### src/rtl/pipe_stage_reg.sv
// Pipeline-stage register with a valid/ready handshake and a two-entry skid buffer.
// A bubble or flush forces the control bundle to BUBBLE_CTRL, and a saturating counter tracks stall cycles.
module pipe_stage_reg #(
    parameter int                CTRL_W      = 16,
    parameter int                DATA_W      = 128,
    parameter logic [CTRL_W-1:0] BUBBLE_CTRL = '0,
    parameter int                STALL_CNT_W = 16
) (
    input  logic                   clk,
    input  logic                   rst,
    input  logic                   flush,
    input  logic                   in_valid,
    output logic                   in_ready,
    input  logic [CTRL_W-1:0]      in_ctrl,
    input  logic [DATA_W-1:0]      in_data,
    output logic                   out_valid,
    input  logic                   out_ready,
    output logic [CTRL_W-1:0]      out_ctrl,
    output logic [DATA_W-1:0]      out_data,
    output logic [STALL_CNT_W-1:0] stall_cycles
);

    // State bits are {out_valid, skid_valid}.
    typedef enum logic [1:0] {
        ST_EMPTY = 2'b00,
        ST_FULL  = 2'b10,
        ST_SKID  = 2'b11
    } state_t;

    state_t                 state_reg, state_next;
    logic [CTRL_W-1:0]      main_ctrl_reg, main_ctrl_next;
    logic [DATA_W-1:0]      main_data_reg, main_data_next;
    logic [CTRL_W-1:0]      skid_ctrl_reg, skid_ctrl_next;
    logic [DATA_W-1:0]      skid_data_reg, skid_data_next;
    logic [STALL_CNT_W-1:0] stall_reg, stall_next;
    logic                   accept;
    logic                   xfer;

    always_ff @(posedge clk or posedge rst) begin
        if (rst) begin
            state_reg     <= ST_EMPTY;
            main_ctrl_reg <= BUBBLE_CTRL;
            main_data_reg <= '0;
            skid_ctrl_reg <= '0;
            skid_data_reg <= '0;
            stall_reg     <= '0;
        end else begin
            state_reg     <= state_next;
            main_ctrl_reg <= main_ctrl_next;
            main_data_reg <= main_data_next;
            skid_ctrl_reg <= skid_ctrl_next;
            skid_data_reg <= skid_data_next;
            stall_reg     <= stall_next;
        end
    end

    assign accept = in_valid & in_ready;
    assign xfer   = out_valid & out_ready;

    always_comb begin
        state_next     = state_reg;
        main_ctrl_next = main_ctrl_reg;
        main_data_next = main_data_reg;
        skid_ctrl_next = skid_ctrl_reg;
        skid_data_next = skid_data_reg;
        if (flush) begin
            // Flush drops both held beats and any beat accepted this cycle; data is left as is.
            state_next     = ST_EMPTY;
            main_ctrl_next = BUBBLE_CTRL;
        end else begin
            case (state_reg)
                ST_EMPTY: begin
                    if (accept) begin
                        state_next     = ST_FULL;
                        main_ctrl_next = in_ctrl;
                        main_data_next = in_data;
                    end
                end
                ST_FULL: begin
                    if (xfer && accept) begin
                        main_ctrl_next = in_ctrl;
                        main_data_next = in_data;
                    end else if (xfer) begin
                        state_next     = ST_EMPTY;
                        main_ctrl_next = BUBBLE_CTRL;
                    end else if (accept) begin
                        state_next     = ST_SKID;
                        skid_ctrl_next = in_ctrl;
                        skid_data_next = in_data;
                    end
                end
                ST_SKID: begin
                    if (xfer) begin
                        state_next     = ST_FULL;
                        main_ctrl_next = skid_ctrl_reg;
                        main_data_next = skid_data_reg;
                    end
                end
                default: begin
                    state_next     = ST_EMPTY;
                    main_ctrl_next = BUBBLE_CTRL;
                end
            endcase
        end
    end

    // The stall counter is independent of flush; it saturates instead of wrapping.
    always_comb begin
        stall_next = stall_reg;
        if (out_valid && !out_ready && (stall_reg != '1)) begin
            stall_next = stall_reg + 1'b1;
        end
    end

    always_comb begin
        out_valid    = (state_reg != ST_EMPTY);
        in_ready     = (state_reg != ST_SKID);
        out_ctrl     = main_ctrl_reg;
        out_data     = main_data_reg;
        stall_cycles = stall_reg;
    end

endmodule
### config.mk
export PLATFORM = asap7
export DESIGN_NAME = pipe_stage_reg
export DESIGN_NICKNAME = d
export VERILOG_FILES = /design/src/rtl/pipe_stage_reg.sv
export SDC_FILE = /design/constraint.sdc
export NUM_CORES = 1
export LEC_CHECK = 0
export ABC_AREA = 1
export BUFFER_PORTS_ARGS = -buffer_cell BUFx2_ASAP7_75t_R
export CAP_MARGIN = 20
export CORE_ASPECT_RATIO = 1.1
export CORE_MARGIN = 0.5
export CORE_UTILIZATION = 60
export CORNER = WC
export CTS_BUF_LIST = BUFx8_ASAP7_75t_R
export CTS_CLUSTER_SIZE = 12
export DETAILED_ROUTE_END_ITERATION = 6
export PLACE_DENSITY = 0.86
export RECOVER_POWER = 100
export SETUP_SLACK_MARGIN = 10.0
export SLEW_MARGIN = 40
export SYNTH_ARGS = -nofsm -noshare
export SYNTH_HDL_FRONTEND = slang
export SYNTH_SLANG_ARGS = --single-unit
### constraint.sdc
# times in ps, capacitances in fF
create_clock -name clk -period 5080 [get_ports clk]
set_input_delay 762 -clock clk [delete_from_list [all_inputs] [get_ports clk]]
set_output_delay 762 -clock clk [all_outputs]
set_load 1 [all_outputs]
---- Word-level counts from Yosys, hierarchy flattened ----
Index checks and enable logic that the tools add are counted.
cells by class
  add/subtract/negate cells ............... 1
  multiply operators ...................... 0
  divide/modulo/power cells ............... 0
  $lt $le $gt $ge ......................... 0
  equal/unequal tests ..................... 12
  shift-type cells ........................ 0
  multiplexer cells ....................... 17
  bitwise operators ....................... 5
  reduce and logical (&&, ||, !) cells .... 11
operators with widths
  kind                   number
  $mux 128               3
  $pmux 128 s3           1
  $mux 16                5
  $pmux 16 s3            1
  $add 16x1->16 const B  1
  $ne 16x16->1 const B   1
  $mux 2                 6
  $reduce_and 5->1       2
  $ne 3x3->1 const B     3
  $ne 2x2->1 const B     4
  $ne 4x4->1 const B     2
  $pmux 2 s3             1
  $eq 2x2->1 const B     2
  $reduce_and 4->1       1
  $logic_and 1x1->1      3
  $not 1->1              3
  $reduce_and 3->1       1
  $reduce_bool 3->1      1
  $and 1x1->1            2
  $logic_not 2->1        1
  $reduce_bool 2->1      1
  $logic_not 1->1        1
word-level totals
  flip-flop bits (word level) ............. 306
  bits in latches ......................... 0
  memory bits (writable) .................. 0
  ROM bits ................................ 0
  bits of input ports ..................... 149
  output and inout port bits .............. 162
  word-level logic and storage cells ...... 52
  memories kept ........................... 0

---- Depth between registers and ports, before layout ----
Gate-level depths: netlist of the first run.
  depth after elaboration ................. 7
  depth in mapped cells ................... 8
  gate-level depth less buffers ........... 8

---- Least setup slack after synthesis of the first run ----
No wires, ideal clock.
  kind .................................... input port to flip-flop
  start point ............................. input flush
  end point ............................... register skid_data_reg[100]
  setup time .............................. 34.6 ps
  arrival ................................. 1012.3 ps
  data required time ...................... 5045.4 ps
  slack ................................... 4033.0 ps
  stages on the path ...................... 7
  buffers on the path ..................... 3
  cell sequence ........................... INVx1 -> AND3x4 -> AND3x1 -> BUFx5 -> BUFx3 -> BUFx3 -> AO21x1
on the way
  longest elaborated chain between the ends .. 2
ends and longest elaborated chain
  item                        RTL line  text
  start: declaration          11        input logic flush,
  $not 1->1 (no line)         -
  $reduce_and 5->1 (no line)  -
  end signal: assignment      52        skid_data_reg <= skid_data_next;
  end: declaration            34        logic [DATA_W-1:0] skid_data_reg, skid_data_next;
No other way between the ends.
A chain may end at the register's enable or synchronous reset.

---- Final worst setup path of the first run ----
  start point ............................. input out_ready
  end point ............................... register main_data_reg[23] (netlist: out_data[23])
on the way
  longest elaborated chain between the ends .. 4
  elaborated cells on any way between the ends .. 5
ends and longest elaborated chain
  item                          RTL line  text
  start: declaration            17        input logic out_ready,
  $and 1x1->1 *                 58        assign xfer = out_valid & out_ready;
  $logic_and 1x1->1             80        if (xfer && accept) begin
  $ne 2x2->1 (no line)          -
  $reduce_and 5->1 (no line) *  -
  end signal: assignment        50        main_data_reg <= main_data_next;
  end: declaration              32        logic [DATA_W-1:0] main_data_reg, main_data_next;
Mark *: on every way between the ends. The rest lies on a longest branch, timed or not.

==> reports/results.ini, run 1 <==
[run_status]
outcome = finished, final reports clean

[setup_path]
worstSetupStartpointType = input port
cp_max_fo = 31
path_common_cell = BUFx2
worstPathCellList = BUFx2 > INVx1 > AO221x1 > BUFx2 > BUFx2 > BUFx2 > BUFx2 > BUFx2 > BUFx2 > NOR2x1 > AO21x1
crit_slowest_cell = BUFx2
critPathTopFamily = buffers and inverters
cp_data_required_time_ps = 5184
path_class = input port to flop
worst_ep_arrival_time_ps = 1683
crit_buf_inv = 8
slowest_delay_ps = 144
endpoint_kind = flop

[routing]
antenna_left = 0
viasPerCell = 6.65
wl_per_cell_microns = 1.83
drc_errors = 0
finalWirelength_microns = 4210
dr.pass1.iters = 4
routed-via-count = 15300
dr.first_iter.drc_count = 384

[sta]
drv_slew = 0
worst_pin_slew_ps = 275
hold_viol = 0
fin_crit_ps = 1579
finalCritPeriodShare_pct = 31.1
maxSlewHeadroom_pct = 13.9
tns_ps = 0
clock_skew_ps = 6.85
fmax_mhz = 633
fin_ws_ps = 3501
setup_violations = 0
rsz0062_at_grt = no

[cells_and_area]
fin_cells = 2301
layout-drive-gt1-share_pct = 21.7
diodes = 0
final_nets = 2276
layout_common_cells = NOR2x1, AO21x1, BUFx2
final_common_cell = NOR2x1
final_area_sq_um = 265
syn_to_final_growth_pct = 20.5

[placement]
gp_congestion = 0.586
dp_cells = 2214
dp_hpwl_microns = 2950
pre_cts_ws_ps = 3724
port_buffers = 310
placed_cell_area_sq_um = 255

[clocking]
clk_path_buf_depth = 3
hold_buffers = 0
cts_resized = 0
postCtsSetupRepairBufs = 0
cts_tree = built
h-tree-depth = 2
clock_sinks = 306
cts-root-buf = BUFx8
clkLatencyLatePin_ps = 115
cts_buffers = 37
clk_pin_slew_ps = 21

[synth]
yosysWarnings = 1
synth_top_flop_cell = DFFASRHQNx1
ys_seq_area_share_pct = 52.7
ys_ff_latch = 306
syn_inst = 1516
async_flop_share_pct = 100
synth_cell_type_count = 33
syn_area_per_cell_sq_um = 0.145
syn_area_sq_um = 220

[floorplanning]
rows = 74
fp.coreArea_sq_um = 364
initial_utilization_pct = 60.5
die_h_microns = 21.1
pin_count = 311
die_x_microns = 19.3
die-area_sq_um = 406

[power]
power.total_uw = 195
powerDensity_nw_per_um2 = 737
switchingPower_uw = 58.3
power_frac_clock_pct = 23.7
seq_power_share_pct = 45.9
switching_share_pct = 29.8
p_comb_share_pct = 30.4
ir_worst_vdd_mv = 0.229
p_leak_uw = 2.40
p_int_uw = 135

[job]
maxCapViolCount = 0

[global_route]
grt_pass1_vias = 13900
grt_use_total_pct = 12.4
grt_pass1_wl_microns = 6660
overflow = 0
grt_max_degree = 81

[min_path]
hold_path.class = flop to flop

synth_stat cells (5+ instances only):
library cell	count	share of area (%)
DFFASRHQNx1	306	53
NOR2x1	414	16
BUFx3	32	1.3
INVx2	5	0.13
AO21x1	385	15
AO21x2	20	0.93
OAI21x1	7	0.37
INVx1	186	3.7
AOI21x1	6	0.32
BUFx4f	5	0.27
AOI22x1	17	1.1
BUFx2	36	1.2
OAI22x1	17	1.1
NAND2x1	17	0.68
BUFx6f	14	0.93
BUFx12f	9	1.1
XOR2x2	6	0.44
AND2x2	8	0.32
power groups by stage:
stage               registers [uW]  logic (uW)  clock network [uW]
floorplan                     90.0        45.9                   0
global placement              90.1        57.3                   0
detailed placement            90.6        59.0                   0
CTS                           89.7        59.4                46.5
global route                  90.7        62.5                48.4
finish                        89.8        59.4                46.3
worst register-to-register path: stages, from the launching register on:
cell and delay (ps):
DFFASRHQNx1 131, INVx2 36, AO21x1 37, AO221x1 52, BUFx2 71, BUFx2 78
BUFx2 111, BUFx2 125, BUFx2 143, BUFx2 151, NOR2x1 56, AO21x1 40
layer usage:
metal  GRT usage [%]  routed length [microns]  up-vias
M2              29.7                     1370     8249
M4              3.62                      540      236
M3              24.8                     2090     1112
M6                 0                        0        0
M1                 -                        -     5706
M5              3.42                      200        0
M7                 0                        0        -
worst paths after layout:
check | from | end | slack, ps | depth (start not counted)
max | out_ready | out_data[23]$_DFFE_PP0P_ | 3501 | 11
min | stall_cycles[4]$_DFFE_PP0P_ | stall_cycles[4]$_DFFE_PP0P_ | 85 | 1
max reg2reg | state_reg[0]$_DFFE_PP0P_ | out_data[23]$_DFFE_PP0P_ | 4040 | 11
min reg2reg | stall_cycles[4]$_DFFE_PP0P_ | stall_cycles[4]$_DFFE_PP0P_ | 85 | 1
max in group asynchronous | rst | skid_data_reg[114]$_DFFE_PP0P_ | 3654 | 7
min in group asynchronous | rst | out_data[6]$_DFFE_PP0P_ | 719 | 2
cells by family after synthesis:
logic type | after synthesis | share of synthesized area, %
compound gates | 460 | 19.7
xor+xnor | 7 | 0.510
buf+inv | 288 | 8.61
flops | 306 | 52.7
other cells | 1 | 0.0199
simple gates | 454 | 18.5
per-stage QoR:
step | hold WS (ps) | utilization [%]
finish | 84.6 | 72.9
detailed placement | 83.0 | 70.1
CTS | 85.1 | 72.8
floorplan | 79.9 | -
global route | 86.2 | 72.9
global placement | 83.4 | 69.2
layout make-up:
type                       count  area, sq um
sequential                   306          116
tap                          148         4.32
clock buffer                  51         8.92
tie                          306         13.4
timing repair buffer         364         28.5
multi-input combinational    921         85.0
clock inverter                14        0.656
fill                        1712         98.4
inverter                     191         8.40
(Power assumes the default switching activity.)
==> inputs of run 2 (changes only) <==
CORE_UTILIZATION = 58   (was 60)
PLACE_DENSITY = 0.84   (was 0.86)
clock period = 1520 ps   (was 5080 ps; I/O delays follow)
==> run 2 against run 1 <==
Net effect: the flow now finishes with violations (slew limit); flip-flop and latch count did not move; routed wire length barely moved; clock skew grew 1.8 ps; critical path depth stayed put; sequential share of layout area up 0.14 points; worst setup slack got worse by 3100 ps; design area is 0.32% lower; sequential power grew to 3.3 times the previous value.
==> reports/results.ini, run 2 (same netlist as run 1, synthesis figures left out) <==
[run_status]
outcome = complete, but fails checks  ; was finished, final reports clean
violations = slew limit

[clocking]
clkLatencyLatePin_ps = 117  ; was 115 ps
postCtsSetupRepairBufs = 0  ; unchanged
h-tree-depth = 2  ; unchanged
clk_pin_slew_ps = 23  ; was 21 ps
cts_buffers = 38  ; was 37
cts_resized = 0  ; unchanged
clk_path_buf_depth = 3  ; unchanged
hold_buffers = 0  ; unchanged
clock_sinks = 306  ; unchanged
cts-root-buf = BUFx8  ; unchanged
cts_tree = built  ; unchanged

[setup_path]
endpoint_kind = flop  ; unchanged
slowest_delay_ps = 157  ; was 144 ps
r2r_start = state_reg[0]$_DFFE_PP0P_  ; unchanged
startpoint = state_reg[0]$_DFFE_PP0P_  ; was out_ready
cp_data_required_time_ps = 1603  ; was 5184 ps
worstPathCellList = NOR2x1 > BUFx2 > BUFx2 > BUFx2 > BUFx2 > BUFx16f > BUFx2 > NOR2x1 > AO21x1 > NOR2x1 > AO21x1  ; was BUFx2 > INVx1 > AO221x1 > BUFx2 > BUFx2 > BUFx2 > BUFx2 > BUFx2 > BUFx2 > NOR2x1 > AO21x1
worst_ep_arrival_time_ps = 1158  ; was 1683 ps
path_class = flop to flop  ; was input port to flop
path_common_cell = BUFx2  ; unchanged
rr_worst_depth = 11  ; unchanged
worstSetupStartpointType = flop  ; was input port
crit_slowest_cell = BUFx2  ; unchanged
cp_max_fo = 36  ; was 31

[floorplanning]
pin_count = 311  ; unchanged
fp.coreArea_sq_um = 375  ; was 364 sq um
initial_utilization_pct = 58.7  ; was 60.5%
rows = 75  ; was 74
die_x_microns = 19.6  ; was 19.3 microns
die_h_microns = 21.4  ; was 21.1 microns
die-area_sq_um = 419  ; was 406 sq um

[sta]
finalCritPeriodShare_pct = 70.7
tns_ps = 0  ; unchanged
hold_viol = 0  ; unchanged
fin_crit_ps = 1074
maxSlewHeadroom_pct = -13.3  ; was 13.9%
rsz0062_at_grt = no  ; unchanged
setup_violations = 0  ; unchanged
clock_skew_ps = 8.68  ; was 6.85 ps
fmax_mhz = 931
worst_pin_slew_ps = 363  ; was 275 ps
drv_slew = 45  ; was 0

[min_path]
holdPathStages = 1  ; unchanged
worstHoldStart = out_ctrl[8]$_DFFE_PP0P_  ; was stall_cycles[4]$_DFFE_PP0P_
hold_path.class = flop to flop  ; unchanged

[global_route]
grt_pass1_wl_microns = 6750  ; was 6660 microns
grt_pass1_vias = 14200  ; was 13900
grt_max_degree = 91  ; was 81
overflow = 0  ; unchanged
grt_use_total_pct = 12.1  ; was 12.4%

[power]
p_leak_uw = 2.32  ; was 2.40 uW
power.total_uw = 651  ; was 195 uW
ir_worst_vdd_mv = 0.815  ; was 0.229 mV
powerDensity_nw_per_um2 = 2460  ; was 737 nW/um^2

[cells_and_area]
syn_to_final_growth_pct = 20.1  ; was 20.5%
layout-drive-gt1-share_pct = 21.7  ; about the same
diodes = 0  ; unchanged
final_nets = 2274  ; was 2276
final_common_cell = NOR2x1  ; unchanged
final_area_sq_um = 264  ; was 265 sq um
layout_common_cells = NOR2x1, AO21x1, BUFx2  ; unchanged

[routing]
wl_per_cell_microns = 1.83  ; about the same
dr.first_iter.drc_count = 384  ; unchanged
finalWirelength_microns = 4200  ; was 4210 microns
drc_errors = 0  ; unchanged
dr.pass1.iters = 4  ; unchanged
antenna_left = 0  ; unchanged
routed-via-count = 15200  ; was 15300
viasPerCell = 6.60  ; was 6.65

[placement]
placed_cell_area_sq_um = 258  ; was 255 sq um
gp_congestion = 0.580  ; was 0.586
port_buffers = 310  ; unchanged
dp_hpwl_microns = 3060  ; was 2950 microns

[job]
maxCapViolCount = 0  ; unchanged

-- run 2: cell types whose count changed in the layout (fill, tap and decap cells not counted), sizes merged --
| cell | delta |
|---|---|
| INV | -1 |
| BUF | -1 |
-- run 2: critical path: cells and delay by family (launching register included) --
kind                   cells  cell delay [ps]
AND/OR/NAND/NOR            3              155
AO/OA/AOI/OAI              2               72
buffers and inverters      6              656
flip-flops                 1              128
-- run 2: layer usage --
layer	share of wire (%)	wire, microns	global-route usage [%]	up-vias
M1	-	-	-	5702
M2	33	1400	28.0	8198
M3	48	2030	23.9	1057
M4	13	536	3.86	230
M5	5.7	238	4.25	2
M6	0	0	0	0
M7	0	0	0	-
-- run 2: per-stage QoR --
stage | util (%) | std cells | setup WS, ps | hold slack [ps]
global placement | 67.1 | 2200 | 659 | 83.4
detailed placement | 68.7 | 2223 | 769 | 82.7
global route | 70.5 | 2301 | 401 | 84.9
CTS | 71.4 | 2289 | 763 | 84.2
finish | 70.5 | 2301 | 446 | 85.0
floorplan | - | 1821 | 559 | 79.9
-- run 2: worst paths after layout --
check                                           endpoint  slack (ps)
max in group asynchronous  skid_ctrl_reg[13]$_DFFE_PP0P_         463
setup / recovery                out_data[10]$_DFFE_PP0P_         446
min in group asynchronous  skid_data_reg[66]$_DFFE_PP0P_         212
hold reg to reg                  out_ctrl[8]$_DFFE_PP0P_          85
hold / removal                   out_ctrl[8]$_DFFE_PP0P_          85
setup reg to reg                out_data[10]$_DFFE_PP0P_         446
-- run 2: report_power, final --
part           switching (uW)  internal [uW]  leakage (uW)
clock network            64.8           93.3         0.182
registers                37.3            260         0.715
logic                    92.2            101          1.43
-- run 2: cell type report --
class | instances | area (sq um)
clock buffer | 53 | 9.27
fill | 1890 | 111
tap | 150 | 4.37
sequential | 306 | 116
tie | 306 | 13.4
multi-input combinational | 921 | 84.8
timing repair buffer | 361 | 27.5
inverter | 191 | 8.38
clock inverter | 13 | 0.656
==> inputs of run 3 (changes only) <==
clock period = 1060 ps   (was 1520 ps; I/O delays follow)
==> run 3 against run 2 <==
Net effect: the run still ends with slew limit unresolved; global-route usage barely moved; sequential share of layout area rose by 0.13 points; clock skew fell by 1.3 ps; routed wire length rose by 0.78%; final cell count fell by 0.30%; die area did not move; sequential power rose by 43%; largest power group unchanged.
==> reports/results.ini, run 3 (same netlist as run 1, synthesis figures left out) <==
[run_status]
outcome = complete, but fails checks  ; unchanged
violations = slew limit  ; unchanged

[routing]
dr.pass1.iters = 4  ; unchanged
antenna_left = 0  ; unchanged
routed-via-count = 15200  ; about the same
wl_per_cell_microns = 1.85  ; was 1.83 microns
dr.first_iter.drc_count = 431  ; was 384
viasPerCell = 6.63  ; was 6.60
drc_errors = 0  ; unchanged
finalWirelength_microns = 4240  ; was 4200 microns

[power]
ir_worst_vdd_mv = 1.02  ; was 0.815 mV
seq_power_share_pct = 46.7  ; was 45.7%
p_comb_share_pct = 30.5  ; was 29.9%
p_leak_uw = 2.33  ; was 2.32 uW
switchingPower_uw = 277  ; was 194 uW
p_int_uw = 634  ; was 454 uW
powerDensity_nw_per_um2 = 3470  ; was 2460 nW/um^2
switching_share_pct = 30.3  ; was 29.9%
power_frac_clock_pct = 22.8  ; was 24.3%

[sta]
clock_skew_ps = 7.39  ; was 8.68 ps
fin_crit_ps = 846  ; was 1074 ps
setup_violations = 0  ; unchanged
fmax_mhz = 1180  ; was 931 MHz
rsz0062_at_grt = no  ; unchanged
maxSlewHeadroom_pct = -28.9  ; was -13.3%
finalCritPeriodShare_pct = 79.8  ; was 70.7%
hold_viol = 0  ; unchanged
tns_ps = 0  ; unchanged
worst_pin_slew_ps = 412  ; was 363 ps
drv_slew = 137  ; was 45

[floorplanning]
rows = 75  ; unchanged
die_h_microns = 21.4  ; unchanged
fp.coreArea_sq_um = 375  ; unchanged
initial_utilization_pct = 58.7  ; unchanged
pin_count = 311  ; unchanged
die_x_microns = 19.6  ; unchanged
die-area_sq_um = 419  ; unchanged

[global_route]
grt_pass1_wl_microns = 6740  ; was 6750 microns
grt_max_degree = 93  ; was 91
busiest_layer = M2  ; unchanged
grt_util_m4_pct = 4.09  ; was 3.86%
use_m3_pct = 24.0  ; was 23.9%
grt_pass1_vias = 14000  ; was 14200
m2_usage_pct = 28.1  ; was 28.0%
grt_use_total_pct = 12.0  ; was 12.1%
overflow = 0  ; unchanged

[clocking]
hold_buffers = 0  ; unchanged
clkLatencyLatePin_ps = 116  ; was 117 ps
clk_pin_slew_ps = 22  ; was 23 ps
cts_tree = built  ; unchanged
clock_sinks = 306  ; unchanged
cts_buffers = 38  ; unchanged
cts-root-buf = BUFx8  ; unchanged
cts_resized = 0  ; unchanged
clk_path_buf_depth = 3  ; unchanged
postCtsSetupRepairBufs = 0  ; unchanged
h-tree-depth = 2  ; unchanged

[placement]
port_buffers = 310  ; unchanged
dp_hpwl_microns = 2980  ; was 3060 microns
gp_congestion = 0.562  ; was 0.580

[cells_and_area]
fill_cells = 1841  ; was 1890
fin_util_pct = 70.3  ; was 70.5%
diodes = 0  ; unchanged
final_common_cell = NOR2x1  ; unchanged
multiInputGateArea_sq_um = 84.8  ; unchanged
layout_common_cells = NOR2x1, AO21x1, BUFx2  ; unchanged
syn_to_final_growth_pct = 19.8  ; was 20.1%
layout-drive-gt1-share_pct = 21.1  ; was 21.7%
final_nets = 2272  ; was 2274
ff_latch_area_sq_um = 116  ; unchanged

[setup_path]
worstSetupStartpointType = flop  ; unchanged
path_class = flop to flop  ; unchanged
worst_ep_arrival_time_ps = 926  ; was 1158 ps
cp_max_fo = 27  ; was 36
endpoint_kind = flop  ; unchanged
cp_data_required_time_ps = 1141  ; was 1603 ps
r2r_slack_ps = 214  ; was 446 ps

[job]
maxCapViolCount = 0  ; unchanged

[min_path]
hold_path.class = input port to asynchronous set/reset pin  ; was flop to flop

[run 3: cell count changes in the layout (fill, tap and decap cells not counted)]
cell | before | now
BUFx12 | 0 | 1
INVx3 | 0 | 1
BUFx3 | 0 | 1
BUFx2 | 355 | 349
BUFx12f | 3 | 1
BUFx8 | 53 | 46
BUFx16f | 2 | 5
BUFx4 | 0 | 1
INVx2 | 8 | 3
INVx1 | 196 | 202
[run 3: area by class of cell]
cell class | instances | area share (%)
Tap cell | 150 | 1.66
Sequential cell | 306 | 44.0
Timing Repair Buffer | 359 | 10.6
Tie cell | 306 | 5.08
Clock buffer | 46 | 3.05
Multi-Input combinational cell | 921 | 32.2
Inverter | 191 | 3.17
Clock inverter | 15 | 0.271
[run 3: layer usage]
layer  vias up  wire length (microns)
M7           -                      0
M1        5693                      -
M2        8177                   1420
M6           0                      0
M5           0                    197
M4         236                    547
M3        1094                   2070
[run 3: through the flow]
stage | setup slack (ps) | std cells | cell area [sq um] | hold slack (ps) | power [uW]
finish | 214 | 2294 | 264 | 69.5 | 914
CTS | 376 | 2280 | 264 | 71.6 | 916
detailed placement | 379 | 2219 | 256 | 83.5 | 709
floorplan | 168 | 1821 | 233 | 79.9 | 641
global placement | 394 | 2204 | 252 | 83.1 | 699
global route | 184 | 2294 | 264 | 63.2 | 945
[run 3: final timing paths]
check                                         start                            end  depth (start not counted)
max                        state_reg[0]$_DFFE_PP0P_       out_data[32]$_DFFE_PP0P_                         10
min                                             rst  skid_data_reg[70]$_DFFE_PP0P_                          2
max reg2reg                state_reg[0]$_DFFE_PP0P_       out_data[32]$_DFFE_PP0P_                         10
min reg2reg                out_ctrl[14]$_DFFE_PP0P_       out_ctrl[14]$_DFFE_PP0P_                          1
max in group asynchronous                       rst       out_data[32]$_DFFE_PP0P_                          6
min in group clk                         in_data[3]   skid_data_reg[3]$_DFFE_PP0P_                          2
[run 3: worst max-delay path: stages, from the launching register on]
cell and delay [ps]:
DFFASRHQNx1 126, NOR2x1 144, BUFx2 132, BUFx16f 67
BUFx2 54, BUFx12 52, BUFx2 82, NOR2x1 35
AO21x1 40, NOR2x1 18, AO21x1 34
[run 3: power groups by stage]
stage | sequential, uW | combinational, uW | clock [uW]
after floorplan | 426 | 215 | 0
after global placement | 429 | 270 | 0
after detailed placement | 431 | 278 | 0
after CTS | 427 | 280 | 210
after global routing | 431 | 294 | 220
final | 426 | 279 | 209
